--- src/rtl/prefetch_queue.sv ---
`default_nettype none
// ============================================================================
// Module      : prefetch_queue
// Description : Credit-limited instruction prefetch queue with jump redirect,
//               draining of stale in-flight responses after a redirect.
// Revision    : 1.0 - initial release
// ============================================================================
module prefetch_queue #(
    parameter int                ADDR_W   = 32,
    parameter int                DATA_W   = 32,
    parameter int                DEPTH    = 4,
    parameter logic [ADDR_W-1:0] RESET_PC = '0
) (
    input  logic              sys_clk,
    input  logic              rst,
    output logic              req_valid,
    output logic [ADDR_W-1:0] req_addr,
    input  logic              req_ready,
    input  logic              resp_valid,
    input  logic [DATA_W-1:0] resp_data,
    output logic              ins_valid,
    output logic [DATA_W-1:0] ins_out,
    output logic [ADDR_W-1:0] pc_out,
    output logic [ADDR_W-1:0] next_pc_out,
    input  logic              ins_ready,
    input  logic              do_jump,
    input  logic [ADDR_W-1:0] jump_addr
);

    localparam int                 c_PTR_W     = $clog2(DEPTH);
    localparam int                 c_CNT_W     = c_PTR_W + 1;
    localparam logic [c_CNT_W:0]   c_DEPTH_EXT = (c_CNT_W + 1)'(DEPTH);
    localparam logic [ADDR_W-1:0]  c_PC_STEP   = ADDR_W'(4);
    localparam logic [0:0]         c_ST_RUN    = 1'b0;
    localparam logic [0:0]         c_ST_DRAIN  = 1'b1;

    logic [0:0]         r_state;
    logic [ADDR_W-1:0]  r_fetch_pc;
    logic [ADDR_W-1:0]  r_resp_pc;
    logic [c_CNT_W-1:0] r_outstanding;
    logic [c_CNT_W-1:0] r_discard;
    logic [c_CNT_W-1:0] r_count;
    logic [c_PTR_W-1:0] r_wr_ptr;
    logic [c_PTR_W-1:0] r_rd_ptr;
    logic [DATA_W-1:0]  r_data_mem [DEPTH];
    logic [ADDR_W-1:0]  r_pc_mem   [DEPTH];

    logic [c_CNT_W:0]   w_credits;
    logic               w_req_fire;
    logic               w_push;
    logic               w_drop;
    logic               w_pop;
    logic [c_CNT_W-1:0] w_jump_out;

    assign w_credits  = {1'b0, r_count} + {1'b0, r_outstanding};
    assign req_valid  = !rst && (r_state == c_ST_RUN) && !do_jump && (w_credits < c_DEPTH_EXT);
    assign req_addr   = r_fetch_pc;
    assign w_req_fire = req_valid && req_ready;
    assign w_push     = resp_valid && (r_state == c_ST_RUN) && !do_jump;
    assign w_drop     = resp_valid && (r_state == c_ST_DRAIN) && !do_jump;
    assign w_pop      = (r_count != '0) && ins_ready && !do_jump;
    // A response landing in the redirect cycle retires one outstanding request.
    assign w_jump_out = r_outstanding - c_CNT_W'(resp_valid && (r_outstanding != '0));

    assign ins_valid   = (r_count != '0);
    assign ins_out     = ins_valid ? r_data_mem[r_rd_ptr] : '0;
    assign pc_out      = ins_valid ? r_pc_mem[r_rd_ptr] : '0;
    assign next_pc_out = ins_valid ? (r_pc_mem[r_rd_ptr] + c_PC_STEP) : '0;

    always_ff @(posedge sys_clk) begin
        if (w_push) begin
            r_data_mem[r_wr_ptr] <= resp_data;
            r_pc_mem[r_wr_ptr]   <= r_resp_pc;
        end
    end

    always_ff @(posedge sys_clk) begin
        if (rst) begin
            r_state       <= c_ST_RUN;
            r_fetch_pc    <= RESET_PC;
            r_resp_pc     <= RESET_PC;
            r_outstanding <= '0;
            r_discard     <= '0;
            r_count       <= '0;
            r_wr_ptr      <= '0;
            r_rd_ptr      <= '0;
        end else if (do_jump) begin
            r_fetch_pc    <= jump_addr;
            r_resp_pc     <= jump_addr;
            r_count       <= '0;
            r_wr_ptr      <= '0;
            r_rd_ptr      <= '0;
            r_outstanding <= w_jump_out;
            r_discard     <= w_jump_out;
            r_state       <= (w_jump_out != '0) ? c_ST_DRAIN : c_ST_RUN;
        end else begin
            if (w_req_fire) begin
                r_fetch_pc <= r_fetch_pc + c_PC_STEP;
            end
            if (w_push) begin
                r_wr_ptr  <= r_wr_ptr + 1'b1;
                r_resp_pc <= r_resp_pc + c_PC_STEP;
            end
            if (w_pop) begin
                r_rd_ptr <= r_rd_ptr + 1'b1;
            end
            case ({w_push, w_pop})
                2'b10:   r_count <= r_count + 1'b1;
                2'b01:   r_count <= r_count - 1'b1;
                default: r_count <= r_count;
            endcase
            r_outstanding <= r_outstanding + c_CNT_W'(w_req_fire) - c_CNT_W'(w_push || w_drop);
            if (w_drop) begin
                r_discard <= r_discard - 1'b1;
                if (r_discard == c_CNT_W'(1)) begin
                    r_state <= c_ST_RUN;
                end
            end
        end
    end

endmodule
`default_nettype wire

--- config.mk ---
export PLATFORM = ihp-sg13g2
export DESIGN_NAME = prefetch_queue
export DESIGN_NICKNAME = d
export VERILOG_FILES = /design/src/rtl/prefetch_queue.sv
export SDC_FILE = /design/constraint.sdc
export NUM_CORES = 1
export LEC_CHECK = 0
export ABC_AREA = 1
export BUFFER_PORTS_ARGS = -buffer_cell sg13g2_buf_4
export CORE_MARGIN = 20
export CORE_UTILIZATION = 60
export DETAILED_ROUTE_END_ITERATION = 12
export GPL_TIMING_DRIVEN = 1
export HOLD_SLACK_MARGIN = 0.03
export PLACE_DENSITY = 0.94
export REMOVE_ABC_BUFFERS = 1
export SKIP_CTS_REPAIR_TIMING = 1
export SLEW_MARGIN = 20
export SYNTH_ARGS = -nofsm -noshare
export SYNTH_HDL_FRONTEND = slang
export SYNTH_SLANG_ARGS = --single-unit
--- constraint.sdc ---
create_clock -name sys_clk -period 4.3 [get_ports sys_clk]
set_input_delay 0.86 -clock sys_clk [delete_from_list [all_inputs] [get_ports sys_clk]]
set_output_delay 0.86 -clock sys_clk [all_outputs]
set_load 0.02 [all_outputs]
Word level (Yosys, flattened, before mapping)
Memories as Yosys holds them, arrays and structs flattened. A register that Yosys moved wholly into a read port is not among the register bits.
Index checks and enable logic that the tools add are counted.
Widths: inputs -> output; s select.
{"block": "word_totals", "register_bits": 78, "ram_bits": 256, "out_inout_bits": 130, "mem_count": 2}
{"name": "r_data_mem", "words": 4, "word_bits": 32, "read_ports": 1, "rd_ports_with_merged_regs": 1, "write_ports": 1, "line_no": "45", "rtl": "logic [DATA_W-1:0] r_data_mem [DEPTH];"}
{"name": "r_pc_mem", "words": 4, "word_bits": 32, "read_ports": 1, "rd_ports_with_merged_regs": 1, "write_ports": 1, "line_no": "46", "rtl": "logic [ADDR_W-1:0] r_pc_mem [DEPTH];"}
{"block": "classes", "n_addsub": 12, "n_lt_le_gt_ge": 1, "eq_ne": 3, "muxes": 21, "n_bitwise": 1, "n_reduce_logical": 24}
{"cell": "$mux 32", "n": 7}
{"cell": "$add 32x3->32 const B", "n": 3}
{"cell": "$logic_and 1x1->1", "n": 11}
{"cell": "$reduce_bool 2->1", "n": 5}
{"cell": "$mux 3", "n": 3}
{"cell": "$reduce_bool 3->1", "n": 3}
{"cell": "$mux 2", "n": 4}
{"cell": "$mux 1", "n": 6}
{"cell": "$pmux 3 s2", "n": 1}
{"cell": "$sub 3x1->3", "n": 2}
{"cell": "$sub 3x1->3 const B", "n": 2}
{"cell": "$add 2x1->2 const B", "n": 2}
{"cell": "$add 3x3->4", "n": 1}
{"cell": "$lt 4x3->1 const B", "n": 1}
{"cell": "$add 3x1->3", "n": 1}
{"cell": "$add 3x1->3 const B", "n": 1}
{"cell": "$eq 3x1->1 const B", "n": 1}
{"cell": "$eq 2x1->1 const B", "n": 1}
{"cell": "$eq 2x2->1 const B", "n": 1}
{"cell": "$logic_not 1->1", "n": 2}
{"cell": "$reduce_and 2->1", "n": 1}
{"cell": "$reduce_or 2->1", "n": 1}
{"cell": "$logic_or 1x1->1", "n": 1}
{"cell": "$not 1->1", "n": 1}

Depth between registers and ports, before layout
Gate-level depths: netlist of the first run.
{"block": "logic_depth", "depth_word": 8, "mapped_depth": 26, "mapped_depth_nobuf": 24}

Least setup slack after synthesis of the first run
No wires, ideal clock.
{"block": "synth_timing", "path_type": "reg2out", "from": "register with a tool-made name", "to": "output port next_pc_out[31]", "arrival_time_ns": 2.268, "slack_ns": 1.172, "path_stages_with_launch": 27, "n_path_buf": 4, "cell_sequence": "dfrbpq_1 -> buf_16 -> buf_16 -> a21oi_1 -> o21ai_1 -> and2_1 -> buf_1 -> nand2_2 -> nor2_2 -> nand2b_2 -> nor2_2 -> nand2b_2 -> nor2_2 -> nand2b_2 -> nor2_2 -> nand2b_2 -> nor2_2 -> nand2_2 -> nor3_2 -> nand3_1 -> nor3_2 -> buf_8 -> nand3_1 -> nor2_2 -> nand3_1 -> nand2_1 -> nor2b_2"}
{"item": "to (decl)", "line_no": "24", "rtl": "output logic [ADDR_W-1:0] next_pc_out,"}

==> run_results.csv, run 1 <==
group,metric,value,unit
sta,layout_min_cycle_time,4.146,ns
sta,tightest_slew,0.4846,ns
setup_path,critPathRequiredTime,3.44,ns
floorplanning,rows,59,
placed_design,place_inst,2692,
setup_path,reg2reg_depth,17,
logic_synthesis,syn_avg_cell_area,14.66,um^2
worst_hold_path,min_to,"r_data_mem[0][29]",
cells_and_area,fill_cells,2042,
clock_tree,htreeDepth,3,
logic_synthesis,synthFlopType,"dfrbpq_1",
sta,fmax,241.2,MHz
grt,grt_pass1_vias,16200,
power,power.density,202.6,mW/mm^2
logic_synthesis,synth_commonest_cells,"nand2_1, o21ai_1, dfrbpq_1, a21oi_1, inv_1",
clock_tree,clk_pin_slew,0.03,ns
floorplanning,core_area,0.05085,mm^2
worst_hold_path,hold_class,"flop to flop",
grt,grt_max_degree,9,
setup_path,path_common_cell,"nor2_2",
drt,viasPerCell,6.150,
grt,grt_overflow_total,0,
setup_path,startpoint_type,"flop",
setup_path,path_class,"flop to primary output",
drt,wire_per_inst,26.29,um
placed_design,dp_slack,0.2430,ns
sta,tns,0,ns
floorplanning,die_area,0.07211,mm^2
sta,post-route-period-util,0.9643,
sta,timing.slew.headroom,0.8067,
logic_synthesis,synthMostInstantiatedCell,"nand2_1",
outcome,status,"finished, final reports clean",
placed_design,place_area,0.03668,mm^2
clock_tree,cts_buffer_depth,3,
logic_synthesis,yosysSeqAreaShare,0.5222,
floorplanning,die_w,268.5,um
job,drv_cap,0,
worst_hold_path,min_from,"r_data_mem[0][29]",
floorplanning,io_pins,200,
sta,clock_skew,0.006875,ns
power,p_leak,1015,nW
grt,grt.total_usage,0.1281,
logic_synthesis,ys_types,35,
sta,drv_fanout,0,
setup_path,end_kind,"primary output",
cells_and_area,antennaDiodeCount,0,
setup_path,crit_slowest_cell,"dfrbpq_2",
sta,setup_ws,0.1537,ns
drt,drtAntennaViolNets,0,
logic_synthesis,syn_inst,2137,
sta,finalHoldViolCount,0,
drt,drc,0,
clock_tree,cts_tree,"built",
logic_synthesis,ys.warnings.count,1,
setup_path,ff2ff_setup_slack,0.77,ns
logic_synthesis,syn_area,0.03134,mm^2
placed_design,place_hpwl,56160,um
cells_and_area,area_growth,25.01,%
drt,first_pass_iters,5,
setup_path,r2r_start,"req_addr[2]",
drt,drt_wl_total,72500,um
clock_tree,cts_buffers,51,
worst_hold_path,hold_depth,2,
cells_and_area,nNetsFinal,2823,
floorplanning,initial_utilization,0.6163,
cells_and_area,post-route-util,0.7704,
cells_and_area,stdcell_area,0.03917,mm^2
drt,drtIter0Drc,1358,
clock_tree,clkSinkCount,334,
clock_tree,clk_latency,0.32,ns
sta,timing.final.max_slew_violations,0,
floorplanning,die_h,268.5,um
logic_synthesis,ys_top_cells_by_area,"dfrbpq_1, o21ai_1, nand2_1, a21oi_1, buf_1",
logic_synthesis,synth_top_area_share,0.5222,
cells_and_area,final_cells,2758,
setup_path,timing.rr.end,"req_addr[31]",
placed_design,place.gp.congestion,0.5610,
logic_synthesis,yosysTopAreaCell,"dfrbpq_1",
power,vdd_ir_drop_max,10.66,mV
setup_path,cp_max_fo,8,
sta,setup_violations,0,
floorplanning,tap_cells,0,
grt,antenna_found_initial,0,
grt,grt_pass1_wl,111900,um
placed_design,portBuffers,199,
cells_and_area,drive_gt1_frac,0.1113,
setup_path,cpPeakStageDelay,0.24,ns
clock_tree,clockRootBuffer,"buf_8",
setup_path,crit_arrival,3.29,ns
drt,dr_total_vias,16960,
logic_synthesis,synth_seq_cells,334,
==> through the flow <==
stage / power [W] / hold slack, ns
4_1_cts: 0.007923 / 0.2873
3_3_place_gp: 0.005215 / 0.2750
2_1_floorplan: 0.005011 / 0.2657
3_5_place_dp: 0.005259 / 0.2787
5_1_grt: 0.008130 / 0.2938
6_report: 0.007938 / 0.2869
==> worst max-delay path by stage <==
| stage | slack, ns | from | cells past startpoint | end |
|---|---|---|---|---|
| 6_report | 0.15 | flop | 26 | next_pc_out[31] |
| 5_1_grt | -0.06 | flop | 27 | next_pc_out[31] |
| 4_1_cts | -0.12 | flop | 23 | next_pc_out[31] |
| 3_5_place_dp | 0.24 | flop | 23 | next_pc_out[31] |
| 3_3_place_gp | 0.57 | flop | 23 | next_pc_out[31] |
| 2_1_floorplan | -0.40 | flop | 24 | next_pc_out[31] |
==> sequential cells by signal, indices dropped and copies added (netlist names), named ones only <==
register       flops
r_resp_pc         31
r_discard          3
req_addr          31
r_count            3
r_rd_ptr           2
r_outstanding      3
r_data_mem       128
r_pc_mem         128
r_wr_ptr           2
r_state            1
==> layout by cell type, fill, tap and decap left out, types with 3 or more instances in the layout <==
cell type | synthesis | final
nand2_1 | 407 | 406
o21ai_1 | 371 | 371
tiehi | 1 | 334
dfrbpq_1 | 334 | 332
a21oi_1 | 208 | 208
inv_1 | 205 | 205
buf_4 | 5 | 201
buf_1 | 163 | 199
nand3_1 | 108 | 108
nor2_1 | 76 | 76
nand2b_1 | 73 | 73
buf_16 | 2 | 48
a22oi_1 | 31 | 31
nor3_1 | 26 | 26
nor2b_1 | 19 | 19
a21o_1 | 17 | 17
a221oi_1 | 13 | 13
nor3_2 | 11 | 11
nand2_2 | 9 | 10
nor2_2 | 10 | 10
buf_8 | 1 | 10
and2_1 | 7 | 7
nand4_1 | 7 | 7
xnor2_1 | 6 | 6
buf_2 | 5 | 5
nand2b_2 | 4 | 4
nor4_1 | 3 | 3
xor2_1 | 3 | 3
nand3b_1 | 3 | 3
or2_1 | 3 | 3
==> cells by family after synthesis <==
family | after synthesis | synth area share
and+or+nand+nor | 768 | 0.1999
AOI/OAI and AO/OA | 640 | 0.1913
xor gates and xnor gates | 9 | 0.004169
buffers and inverters | 384 | 0.08170
muxes | 1 | 0.0005790
other | 1 | 0.0002316
DFF | 334 | 0.5222
==> power by group <==
part / switching [W] / internal [W]
Clock: 0.000917 / 0.00177
Combinational: 0.000375 / 0.000249
Sequential: 0.0000991 / 0.00453
Total: 0.00139 / 0.00655
==> metal layers <==
layer   wire length (um)  GRT usage
Metal2             37650     0.3406
Metal3             28870     0.1808
Metal4              5965   0.009279
Metal5                15          0
==> critical path, delay by kind of cell (launching register included) <==
family | cells | cell delay (ns)
buffers and inverters | 4 | 0.43
and+or+nand+nor | 20 | 2.15
AOI/OAI and AO/OA | 2 | 0.12
DFF | 1 | 0.24
==> layout make-up <==
class / count / area, um^2 / share of cell area
Multi-Input combinational cell: 1418 / 12410 / 0.3168
Clock inverter: 1 / 7.258 / 0.0001853
Timing Repair Buffer: 406 / 4431 / 0.1131
Tie cell: 334 / 2424 / 0.06188
Inverter: 208 / 1145 / 0.02923
Sequential cell: 334 / 16370 / 0.4178
Clock buffer: 57 / 2390 / 0.06100
(Power assumes the default switching activity.)
==> run 2: changes to the inputs <==
GPL_TIMING_DRIVEN = 0   (was 1)
RECOVER_POWER = 25   (was unset)
==> run 2 against run 1 <==
Net effect:
- the run now ends with setup timing unresolved
- non-clock buffer count increased by 100
- register-to-register slack got worse by 0.10 ns
- critical endpoint is now next_pc_out[9]
- largest power group unchanged
- largest cell class unchanged
- critical path depth grew 14
- combinational power hardly changed
==> run_results.csv, run 2 (synthesis gave the netlist of run 1 again) <==
group,metric,value,unit
sta,tightest_slew,0.4520,ns
cells_and_area,reg_top3,"r_data_mem: 128 flops, r_pc_mem: 128 flops",
power,power_switching,0.001410,W
setup_path,crit_arrival,3.77,ns
power,p_clk_frac,0.339,
drt,wl_metal4,7195,um
clock_tree,cts_tree,"built",
floorplanning,io_pins,200,
clock_tree,cts_buffers,51,
power,p_leak,981.2,nW
sta,tns,-0.4217,ns
placed_design,place.gp.congestion,0.5550,
worst_hold_path,hold_class,"flop to flop",
sta,fmax,215.8,MHz
power,seq_power_share,0.582,
setup_path,reg2reg_depth,16,
cells_and_area,stdcell_area,0.04004,mm^2
grt,use_metal2,0.3414,
setup_path,ff2ff_setup_slack,0.67,ns
cells_and_area,mostFrequentLayoutCells,"nand2_1, o21ai_1, tiehi, dfrbpq_1, buf_1",
setup_path,path_common_cell,"buf_1",
sta,timing.slew.headroom,0.8197,
drt,wire_per_inst,27.53,um
sta,layout_min_cycle_time,4.633,ns
setup_path,path_class,"flop to primary output",
worst_hold_path,min_to,"r_data_mem[0][19]",
cells_and_area,fill_cells,1967,
setup_path,timing.rr.end,"req_addr[31]",
outcome,status,"finished with violations",
floorplanning,die_area,0.07211,mm^2
worst_hold_path,min_from,"r_data_mem[0][19]",
grt,grt_max_degree,9,
grt,grt-busiest-layer,"Metal2",
clock_tree,clk_latency,0.33,ns
setup_path,critPathRequiredTime,3.44,ns
placed_design,dp_slack,-0.7257,ns
drt,drc,0,
sta,setup_ws,-0.3330,ns
placed_design,place_inst,2717,
drt,drtIter0Drc,1327,
floorplanning,rows,59,
setup_path,startpoint_type,"flop",
sta,rsz0062_at_grt,"true",
grt,grt_pass1_wl,115100,um
floorplanning,core_area,0.05085,mm^2
floorplanning,initial_utilization,0.6163,
setup_path,cp_max_fo,8,
clock_tree,clockRootBuffer,"buf_8",
grt,globalRoutemetal3Util,0.1984,
power,p_int,0.006537,W
cells_and_area,final_cells,2858,
placed_design,portBuffers,199,
floorplanning,tap_cells,0,
grt,grtUsagemetal4,0.008744,
placed_design,place_area,0.03685,mm^2
drt,wl_metal2,39360,um
sta,timing.final.max_slew_violations,0,
sta,drv_fanout,0,
cells_and_area,post-route-util,0.7874,
clock_tree,htreeDepth,3,
cells_and_area,antennaDiodeCount,0,
drt,first_pass_iters,5,
power,vdd_ir_drop_max,5.779,mV
power,swShare,0.1774,
drt,drtAntennaViolNets,0,
grt,antenna_found_initial,0,
placed_design,place_hpwl,57970,um
cells_and_area,drive_gt1_frac,0.1029,
drt,metal3_length,31960,um
job,drv_cap,0,
outcome,violations,"setup timing",
setup_path,crit_slowest_cell,"dfrbpq_2",
setup_path,cpPeakStageDelay,0.21,ns
power,comb_power_share,0.079,
setup_path,end_kind,"primary output",
drt,drt_wl_total,78690,um
clock_tree,cts_buffer_depth,3,
sta,finalHoldViolCount,0,
drt,viasPerCell,6.088,
cells_and_area,area_growth,27.77,%
floorplanning,die_w,268.5,um
drt,dr_total_vias,17400,
worst_hold_path,hold_depth,2,
cells_and_area,nNetsFinal,2923,
clock_tree,clkSinkCount,334,
sta,setup_violations,4,
cells_and_area,final_common_cell,"nand2_1",
sta,post-route-period-util,1.077,
grt,grt.total_usage,0.1331,
clock_tree,clk_pin_slew,0.03,ns
floorplanning,die_h,268.5,um
setup_path,r2r_start,"req_addr[2]",
grt,grt_pass1_vias,16220,
power,power.density,198.5,mW/mm^2
sta,clock_skew,0.008000,ns
grt,grt_overflow_total,0,
run 2: changes by cell type in the layout (fill, tap and decap cells not counted), sizes merged:
cell,before,now
buf,463,562
dlygate4sd2,0,1
run 2: how the worst max path moves through the flow:
stage	start	endpoint	slack (ns)	depth (start not counted)
6_report	flop	next_pc_out[9]	-0.33	40
5_1_grt	flop	next_pc_out[9]	-0.60	43
4_1_cts	flop	next_pc_out[31]	-1.08	30
3_5_place_dp	flop	next_pc_out[31]	-0.73	30
2_1_floorplan	flop	next_pc_out[31]	-0.40	24
3_3_place_gp	r_count[0]	next_pc_out[26]	-3.84	5
run 2: area by class of cell:
cell class                      instances  area (um^2)  share of cell area
Tie cell                              334         2424             0.06054
Sequential cell                       334        16370              0.4088
Clock inverter                          1        7.258           0.0001813
Timing Repair Buffer                  506         5175              0.1292
Multi-Input combinational cell       1418        12500              0.3121
Clock buffer                           57         2390             0.05968
Inverter                              208         1179             0.02946
run 2: metrics by stage:
stage	power, W	hold slack [ns]
2_1_floorplan	0.005011	0.2657
3_3_place_gp	0.005215	0.2751
3_5_place_dp	0.005258	0.2786
4_1_cts	0.007924	0.2881
5_1_grt	0.008125	0.2987
6_report	0.007948	0.2860
run 2: critical path, delay by kind of cell, from the launching register on:
kind / cells / cell delay, ns
buffers and inverters: 31 / 2.31
and+or+nand+nor: 7 / 0.65
AOI/OAI and AO/OA: 2 / 0.26
DFF: 1 / 0.21
run 2: layer usage:
metal,vias up,share of wire
Metal1,8421,-
Metal2,8013,0.50
Metal3,943,0.41
Metal4,22,0.091
Metal5,-,0.0021
run 2: power by group through the flow:
stage | clock network [W] | registers [W] | logic (W)
after floorplan | 0 | 0.00464 | 0.000374
after global placement | 0 | 0.00464 | 0.000572
after detailed placement | 0 | 0.00465 | 0.000608
after CTS | 0.00269 | 0.00462 | 0.000615
after global routing | 0.00280 | 0.00464 | 0.000690
final | 0.00270 | 0.00462 | 0.000627
